==> src/rtl/reg_file_pkg.sv <==
// Shared sizing constants and read-port FSM encoding for the
// architectural register file.
package reg_file_pkg;

    localparam int RF_WIDTH    = 32;
    localparam int RF_ADDR_LEN = 5;
    localparam logic [RF_WIDTH-1:0] RF_NOP = 32'h0000_0013;

    typedef enum logic [1:0] {
        RF_IDLE = 2'd0,
        RF_WAIT = 2'd1,
        RF_DONE = 2'd2
    } rf_state_e;

endpackage

==> src/rtl/reg_file_rf_read_port.sv <==
// One read responder: completes immediately on a ready register,
// otherwise parks on the latched address until writeback delivers it.
module rf_read_port
    import reg_file_pkg::*;
#(
    parameter int WIDTH        = RF_WIDTH,
    parameter int REG_ADDR_LEN = RF_ADDR_LEN,
    localparam int DEPTH       = 1 << REG_ADDR_LEN
) (
    input  logic                               clk,
    input  logic                               rst,
    input  logic                               en,
    input  logic [REG_ADDR_LEN-1:0]            addr,
    input  logic [DEPTH-1:0][WIDTH-1:0]        regs,
    input  logic [DEPTH-1:0]                   pend,
    input  logic                               wr_en,
    input  logic [REG_ADDR_LEN-1:0]            wr_addr,
    input  logic [WIDTH-1:0]                   wr_data,
    output logic [WIDTH-1:0]                   data,
    output logic                               st
);

    rf_state_e               state_q, state_d;
    logic [REG_ADDR_LEN-1:0] addr_q, addr_d;
    logic [WIDTH-1:0]        data_q, data_d;
    logic                    st_q, st_d;

    logic             fwd_hit;
    logic             tgt_pend;
    logic [WIDTH-1:0] tgt_val;
    logic             wait_hit;

    // A write in the same cycle forwards and masks the pending bit.
    assign fwd_hit  = wr_en && (wr_addr == addr);
    assign tgt_pend = (addr != '0) && pend[addr] && !fwd_hit;
    assign tgt_val  = (addr == '0) ? '0 :
                      fwd_hit      ? wr_data : regs[addr];
    assign wait_hit = wr_en && (wr_addr == addr_q);

    always_comb begin
        state_d = state_q;
        addr_d  = addr_q;
        data_d  = data_q;
        st_d    = 1'b0;
        unique case (state_q)
            RF_WAIT: begin
                if (!en) begin
                    state_d = RF_IDLE;
                end else if (wait_hit) begin
                    data_d  = wr_data;
                    st_d    = 1'b1;
                    state_d = RF_DONE;
                end
            end
            default: begin
                if (!en) begin
                    state_d = RF_IDLE;
                end else if (tgt_pend) begin
                    addr_d  = addr;
                    state_d = RF_WAIT;
                end else begin
                    data_d  = tgt_val;
                    st_d    = 1'b1;
                    state_d = RF_DONE;
                end
            end
        endcase
    end

    always_ff @(posedge clk) begin
        if (rst) begin
            state_q <= RF_IDLE;
            addr_q  <= '0;
            data_q  <= '0;
            st_q    <= 1'b0;
        end else begin
            state_q <= state_d;
            addr_q  <= addr_d;
            data_q  <= data_d;
            st_q    <= st_d;
        end
    end

    assign data = data_q;
    assign st   = st_q;

endmodule

==> src/rtl/reg_file.sv <==
// Architectural register file with pending scoreboard and two
// blocking read responders for the ID stage.
module reg_file
    import reg_file_pkg::*;
#(
    parameter int WIDTH        = RF_WIDTH,
    parameter int REG_ADDR_LEN = RF_ADDR_LEN
) (
    input  logic                    clk,
    input  logic                    rst,
    input  logic [REG_ADDR_LEN-1:0] Rd1_addr,
    input  logic                    Rd1_en,
    output logic [WIDTH-1:0]        Rd1_data,
    output logic                    Rd1_st,
    input  logic [REG_ADDR_LEN-1:0] Rd2_addr,
    input  logic                    Rd2_en,
    output logic [WIDTH-1:0]        Rd2_data,
    output logic                    Rd2_st,
    input  logic [REG_ADDR_LEN-1:0] Wr_addr,
    input  logic [WIDTH-1:0]        Wr_data,
    input  logic                    Wr_en,
    input  logic [REG_ADDR_LEN-1:0] Rsv_addr,
    input  logic                    Rsv_en,
    output logic                    Pend_any
);

    localparam int DEPTH = 1 << REG_ADDR_LEN;

    logic [DEPTH-1:0][WIDTH-1:0] regs_q, regs_d;
    logic [DEPTH-1:0]            pend_q, pend_d;
    logic                        pend_any_q, pend_any_d;

    // Reservation is applied after the write so it wins on a tie.
    always_comb begin
        regs_d = regs_q;
        pend_d = pend_q;
        if (Wr_en && Wr_addr != '0) begin
            regs_d[Wr_addr] = Wr_data;
            pend_d[Wr_addr] = 1'b0;
        end
        if (Rsv_en && Rsv_addr != '0) begin
            pend_d[Rsv_addr] = 1'b1;
        end
        regs_d[0]  = '0;
        pend_d[0]  = 1'b0;
        pend_any_d = |pend_d;
    end

    always_ff @(posedge clk) begin
        if (rst) begin
            regs_q     <= '0;
            pend_q     <= '0;
            pend_any_q <= 1'b0;
        end else begin
            regs_q     <= regs_d;
            pend_q     <= pend_d;
            pend_any_q <= pend_any_d;
        end
    end

    assign Pend_any = pend_any_q;

    rf_read_port #(
        .WIDTH        (WIDTH),
        .REG_ADDR_LEN (REG_ADDR_LEN)
    ) u_rd1 (
        .clk     (clk),
        .rst     (rst),
        .en      (Rd1_en),
        .addr    (Rd1_addr),
        .regs    (regs_q),
        .pend    (pend_q),
        .wr_en   (Wr_en),
        .wr_addr (Wr_addr),
        .wr_data (Wr_data),
        .data    (Rd1_data),
        .st      (Rd1_st)
    );

    rf_read_port #(
        .WIDTH        (WIDTH),
        .REG_ADDR_LEN (REG_ADDR_LEN)
    ) u_rd2 (
        .clk     (clk),
        .rst     (rst),
        .en      (Rd2_en),
        .addr    (Rd2_addr),
        .regs    (regs_q),
        .pend    (pend_q),
        .wr_en   (Wr_en),
        .wr_addr (Wr_addr),
        .wr_data (Wr_data),
        .data    (Rd2_data),
        .st      (Rd2_st)
    );

endmodule
==> config.mk <==
export PLATFORM = asap7
export DESIGN_NAME = reg_file
export DESIGN_NICKNAME = d
export VERILOG_FILES = /design/src/rtl/reg_file_pkg.sv /design/src/rtl/reg_file_rf_read_port.sv /design/src/rtl/reg_file.sv
export SDC_FILE = /design/constraint.sdc
export NUM_CORES = 2
export LEC_CHECK = 0
export BUFFER_PORTS_ARGS = -buffer_cell BUFx2_ASAP7_75t_R
export CAP_MARGIN = 20
export CORE_ASPECT_RATIO = 1.2
export CORE_UTILIZATION = 26
export CORNER = BC
export CTS_CLUSTER_SIZE = 8
export DETAILED_ROUTE_END_ITERATION = 12
export SYNTH_ARGS = -nofsm -noshare
export SYNTH_HDL_FRONTEND = slang
export SYNTH_SLANG_ARGS = --single-unit
==> constraint.sdc <==
# times in ps, capacitances in fF
create_clock -name clk -period 740 [get_ports clk]
set_input_delay 37 -clock clk [delete_from_list [all_inputs] [get_ports clk]]
set_output_delay 37 -clock clk [all_outputs]
set_load 0.5 [all_outputs]
### Word-level counts from Yosys, hierarchy flattened

Cells that the tools add are included.

| storage, ports and cells | value |
|---|---|
| input port bits | 58 |
| register bits | 1137 |
| word-level logic and storage cells | 142 |

| cells by class | value |
|---|---|
| reductions and logical operators | 25 |
| order comparisons | 6 |
| multiplexer cells | 51 |
| bitwise gates (word level) | 5 |
| eq/ne operators | 12 |

Operators with widths:

| cell | number |
|---|---|
| 1024-bit bitwise mux | 1 |
| 32-bit two-way mux | 19 |
| 32-bit binary-select mux with 5-bit select | 2 |
| 32-bit demux with 5-bit select | 1 |
| 32-bit bitwise AND | 1 |
| 32-bit NOT | 1 |
| 32-bit OR | 1 |
| 31-bit OR reduction | 1 |
| 5-bit by 6-bit less-than comparator with 1-bit output (second input constant) | 4 |
| 5-bit == test | 4 |
| 2-bit two-way mux | 10 |
| 5-bit nonzero test | 4 |
| 1-bit two-way mux | 14 |
| 1-bit logical AND | 12 |
| 3-bit AND reduction | 4 |
| 1-bit binary-select mux with 5-bit select | 2 |
| 1-bit demux with 5-bit select | 2 |
| 5-bit by 1-bit greater-or-equal comparator with 1-bit output (second input constant) | 2 |
| 5-bit zero test | 2 |
| 3-bit by 2-bit != test with 1-bit output (second input constant) | 2 |
| 2-bit by 1-bit == test with 1-bit output (second input constant) | 2 |
| 2-bit by 1-bit != test with 1-bit output (second input constant) | 2 |
| 2-bit != test (second input constant) | 2 |
| 1-bit zero test | 2 |
| 1-bit NOT | 2 |

### Longest topological paths before layout

| depth | value |
|---|---|
| depth after elaboration | 10 |
| mapped depth | 13 |
| mapped depth without buffers | 8 |

### Cells and area by module

Synthesis repeated with hierarchy kept, for this count alone.

| unflattened totals | value |
|---|---|
| cells, all modules | 8711 |
| area, all modules | 988.305 um^2 |

Modules (own cells, without submodules):

| module | instances | cells an instance | area each (um^2) |
|---|---|---|---|
| reg_file | 1 | 4651 | 596.337 |
| rf_read_port | 2 | 2030 | 195.984 |

### Least setup slack after synthesis

No wires, ideal clock.

| timing | value |
|---|---|
| kind | input to register |
| start point | input port Wr_addr[4] |
| end point | register u_rd1.data_q[30], in the netlist u_rd1.data[30] |
| slack | 456.3 ps |
| setup time | 11.6 ps |
| arrival | 272.1 ps |
| path buffers | 3 |
| stages | 11 |
| cell sequence | BUFx2 > XOR2x2 > OR4x1 > OR3x2 > OA21x2 > OA211x2 > AOI211x1 > OR2x2 > BUFx6f > BUFx12f > OAI22x1 |

| on the way | value |
|---|---|
| word-level cells in the longest chain between the ends | 7 |
| elaborated cells on any way between the ends | 14 |
| those cells by class | 4 x eq/ne; 5 x mux; 5 x reduce/logical |

RTL lines:

| what | line | text |
|---|---|---|
| start: declaration | reg_file.sv:19 | `input logic [REG_ADDR_LEN-1:0] Wr_addr,` |
| 5-bit == test | reg_file_rf_read_port.sv:34 | `assign fwd_hit = wr_en && (wr_addr == addr);` |
| 1-bit logical AND | reg_file_rf_read_port.sv:34 |  |
| 32-bit two-way mux | reg_file_rf_read_port.sv:37 | `fwd_hit ? wr_data : regs[addr];` |
| 32-bit two-way mux | reg_file_rf_read_port.sv:36 | `assign tgt_val = (addr == '0) ? '0 :` |
| 32-bit two-way mux | reg_file_rf_read_port.sv:58 | `end else if (tgt_pend) begin` |
| 32-bit two-way mux | reg_file_rf_read_port.sv:56 | `if (!en) begin` |
| 32-bit two-way mux | reg_file_rf_read_port.sv:45 | `unique case (state_q)` |
| end signal: assignment | reg_file_rf_read_port.sv:79 | `data_q <= data_d;` |
| end: declaration | reg_file_rf_read_port.sv:25 | `logic [WIDTH-1:0] data_q, data_d;` |

Several ways; a longest one is shown, not always the timed one. The select of a mux whose other input is x is not followed.
A chain may end at the register's enable or synchronous reset.

### Final worst setup path

| timing | value |
|---|---|
| start point | input port Rd1_addr[0] |
| end point | register u_rd1.data_q[30], in the netlist u_rd1.data[30] |

| on the way | value |
|---|---|
| word-level cells in the longest chain between the ends | 7 |
| elaborated cells on any way between the ends | 18 |
| those cells by class | 2 x eq/ne; 9 x mux; 7 x reduce/logical |

RTL lines:

| what | line | text |
|---|---|---|
| start: declaration | reg_file.sv:11 | `input logic [REG_ADDR_LEN-1:0] Rd1_addr,` |
| 32-bit binary-select mux with 5-bit select or 5-bit == test (tied branches) | reg_file_rf_read_port.sv:37, reg_file_rf_read_port.sv:34 |  |
| 32-bit two-way mux (not written as such) or 1-bit logical AND (tied branches) | reg_file_rf_read_port.sv:37, reg_file_rf_read_port.sv:34 |  |
| 32-bit two-way mux | reg_file_rf_read_port.sv:37 |  |
| 32-bit two-way mux | reg_file_rf_read_port.sv:36 |  |
| 32-bit two-way mux | reg_file_rf_read_port.sv:58 |  |
| 32-bit two-way mux | reg_file_rf_read_port.sv:56 |  |
| 32-bit two-way mux | reg_file_rf_read_port.sv:45 |  |

Several ways; a longest one is shown, not always the timed one. The select of a mux whose other input is x is not followed.

==> qor.yml <==
route:
  routed_m2_length_um: 11600
  avgViaCountPerCell: 9.77
  route.m3.wl_um: 16800
  route.antenna.remaining_nets: 0
  drt_iter0_drc: 2422
  route.vias.total: 82300
  remaining_drc_errors: 0
  first_pass_iters: 6
  m4_length_um: 5170
  wire_per_inst_um: 4.10
  detail_route.wirelength_um: 34500
power:
  power_density_mw_per_mm2: 7170
  cellLeakagePower_nw: 722
  ir_worst_vdd_uv: 2870
setup_path:
  cp_num_buf_inv: 3
  critical_path_required_ps: 825
  arrival_ps: 710
  worst-path-max-fanout: 104
  critical-path-max-stage-delay_ps: 117
  timing.critical_path.to_type: "register"
  reg2reg_depth: 6
  origin_of_the_worst_setup_path: "Rd1_addr[0]"
  r2r-end: "u_rd2.data[29]$_SDFFE_PP0P_"
  reg2reg_from: "u_rd2.state_q[0]$_SDFFE_PP0P_"
  timing.critical_path.from_type: "input pin"
  crit_family: "simple AND/OR/NAND/NOR gates"
  timing.critical_path.mode_cell: "OA211x2_ASAP7_75t_R"
  reg2reg_slack_ps: 372
  crit_path_cell_trace: "BUFx2, BUFx8, INVx3, AND2x2, AO21x1, OA211x2, OA211x2, AOI211x1, NAND3x2, OAI22x1"
  critical_path.endpoint: "u_rd1.data[30]$_SDFFE_PP0P_"
  setup.worst_path.class: "in2reg"
  crit_path_top_delay_cell: "INVx3_ASAP7_75t_R"
  cp.depth: 10
global_routing:
  global_routing_usage_summed_across_all_routing_layers: 0.101
  grt_remaining_overflow: 0
  first_pass_grt_wire_length_um: 47200
  grt_max_degree: 134
  grt_pass1_vias: 68500
place:
  gp_congestion: 0.581
  place_inst: 8054
  count_of_port_buffers_added_during_placement: 124
  dp.final_hpwl_um: 18600
synth:
  synth_nets: 8067
  netlist_area_um2: 954
  yosysWarningCount: 1
  synth_cells: 8009
  synth_cell_type_count: 41
  synth_area_per_cell_um2: 0.119
  ys_seq_area_frac: 0.337
  total_of_flip_flops_plus_latches_after_synthesis: 1104
clock_network:
  cts.path.max_buffers: 4
  cts-root-buf: "BUFx16f_ASAP7_75t_R"
  cts-buffers-inserted: 163
  clk_pin_slew_worst_paths_ps: 9
  clock_latency_on_the_worst_skew_pair_ps: 101
  post_cts.repair.setup_buffers: 0
  cts-htree-levels: 4
  clock-sinks: 1104
  cts_tree: "done"
  cts-resized-gates: 0
outcome:
  outcome: "complete, but fails checks"
  violations_in_the_final_reports: "max-slew violations"
sta:
  relSlewSlack: -0.126
  fmaxAchievable_mhz: 1600
  finalCritPeriodShare: 0.845
  unrepaired_setup_endpoints_after_global_routing: "no"
  setup_viol_count_final: 0
  post_route_hold_slack_ps: 12.9
  timing_worst_slew_pin_value_ps: 360
  final.setup.tns_ps: 0
  setup_skew_ps: 11.7
  finalMaxSlewViolations: 146
  hold_viol: 0
  timing.final.crit_period_ps: 625
min_path:
  worstHoldPathType: "in2reg"
  hold_start: "rst"
floorplanning:
  fp.dieArea_mm2: 0.00392
  core_area_mm2: 0.00365
  placement_rows: 245
  die_w_um: 57.3
  die-height_um: 68.4
  floorplan.initialDensity: 0.261
  num_io_pins: 125
final_layout:
  final_cells: 8417
  register_area_um2: 322
  area_growth_pct: 6.42
  drive_above_1_share: 0.369
  design.final.nets: 7733
  fill_cells: 15500
  mostFrequentLayoutCells: "OA211x2_ASAP7_75t_R (1,883), NAND2x1_ASAP7_75t_R (1,318), DFFHQNx1_ASAP7_75t_R (1,104)"
  multi_input_area_um2: 534
  final_common_cell: "OA211x2_ASAP7_75t_R"
  antenna_cells_inserted: 0
flow_run:
  max_cap_viol_count: 0
-- sequential cells by signal, summed over array words and instances (netlist names) --
| register | count |
|---|---|
| u_rd1.state_q | 2 |
| u_rd1.data | 32 |
| pend_q | 31 |
| u_rd2.state_q | 2 |
| u_rd2.addr_q | 5 |
| u_rd2.st | 1 |
| u_rd1.addr_q | 5 |
| Pend_any | 1 |
| u_rd2.data | 32 |
| regs_q | 992 |
| u_rd1.st | 1 |
-- Yosys cell counts (all sizes together) --
library cell | number | area [um2]
OA211 | 1883 | 220
AND4 | 13 | 1.33
OA222 | 11 | 1.92
OA21 | 80 | 8.16
BUF | 930 | 68.8
NAND3 | 4 | 0.773
XOR2 | 20 | 3.21
AO32 | 51 | 5.95
AND5 | 2 | 0.233
AO22 | 20 | 2.62
NOR2 | 107 | 9.36
AOI211 | 9 | 1.57
OR4 | 21 | 2.14
OAI21 | 19 | 2.22
AO222 | 6 | 1.05
AOI22 | 20 | 2.92
AO21 | 822 | 71.9
NAND2 | 1335 | 117
OA22 | 3 | 0.437
OR2 | 54 | 4.72
AOI221 | 1 | 0.204
AND3 | 124 | 10.9
AOI21 | 45 | 5.25
OR3 | 410 | 35.9
OAI22 | 18 | 2.62
AO33 | 2 | 0.292
AND2 | 132 | 11.6
OR5 | 3 | 0.350
DFFHQN | 1104 | 322
AO221 | 61 | 8.89
INV | 699 | 30.6
-- tightest hold or removal path: stages --
cell,delay [ps]
BUFx2_ASAP7_75t_R,10
BUFx2_ASAP7_75t_R,15
BUFx3_ASAP7_75t_R,39
AOI21x1_ASAP7_75t_R,12
-- timing repair --
action	4_1_cts	5_1_grt
hold endpoints to repair	1076	0
hold buffers	192	0
endpoints found under the setup margin	0	0
-- where the power goes --
group	internal (W)	switching, W	leakage [nW]
Combinational	0.000439	0.000526	466
Clock	0.00287	0.00108	73.8
Sequential	0.00234	0.0000310	182
-- cell type report --
cell class / instances / area share
well taps: 737 / 0.0212
inverters: 699 / 0.0303
clock buffers: 165 / 0.0691
multi-input cells: 5276 / 0.526
clock inverters: 5 / 0.000718
repair buffers: 431 / 0.0356
flip-flops and latches: 1104 / 0.317
-- stage by stage --
| step | setup WS, ps | power [W] | util | instance area [um2] |
|---|---|---|---|---|
| detailed placement | 141 | 0.00332 | 0.255 | 930 |
| floorplan | 456 | 0.00316 | - | 954 |
| CTS | 234 | 0.00725 | 0.278 | 1020 |
| global route | 143 | 0.00738 | 0.278 | 1020 |
| finish | 115 | 0.00729 | 0.278 | 1020 |
| global placement | 146 | 0.00332 | 0.254 | 930 |
-- worst min path at each step --
stage          slack (ps)                          end  cells past startpoint
2_1_floorplan          34  u_rd1.data[16]$_SDFFE_PP0P_                      1
3_5_place_dp           36  u_rd1.data[26]$_SDFFE_PP0P_                      1
6_report               13        pend_q[18]$_SDFF_PP0_                      4
3_3_place_gp           36  u_rd1.data[29]$_SDFFE_PP0P_                      1
5_1_grt                13     regs_q[580]$_SDFFE_PP0P_                      3
4_1_cts               0.3    regs_q[1005]$_SDFFE_PP0P_                      3
-- cells by family (layout without fill, tap and decap cells) --
kind of cell	after synthesis	in the layout	synth area share
compound gates	3051	3051	0.352
simple gates	2205	2205	0.203
buf+inv	1629	1300	0.104
flops	1104	1104	0.337
xor+xnor	20	20	0.00336
-- routing by layer --
layer,vias to the layer above,GRT usage,part of all wire
M7,-,0,0
M6,0,0.000425,0.00069
M5,8,0.0189,0.028
M4,773,0.0334,0.15
M3,7883,0.209,0.49
M2,46000,0.227,0.34
M1,27600,-,-
(Power assumes the default switching activity.)
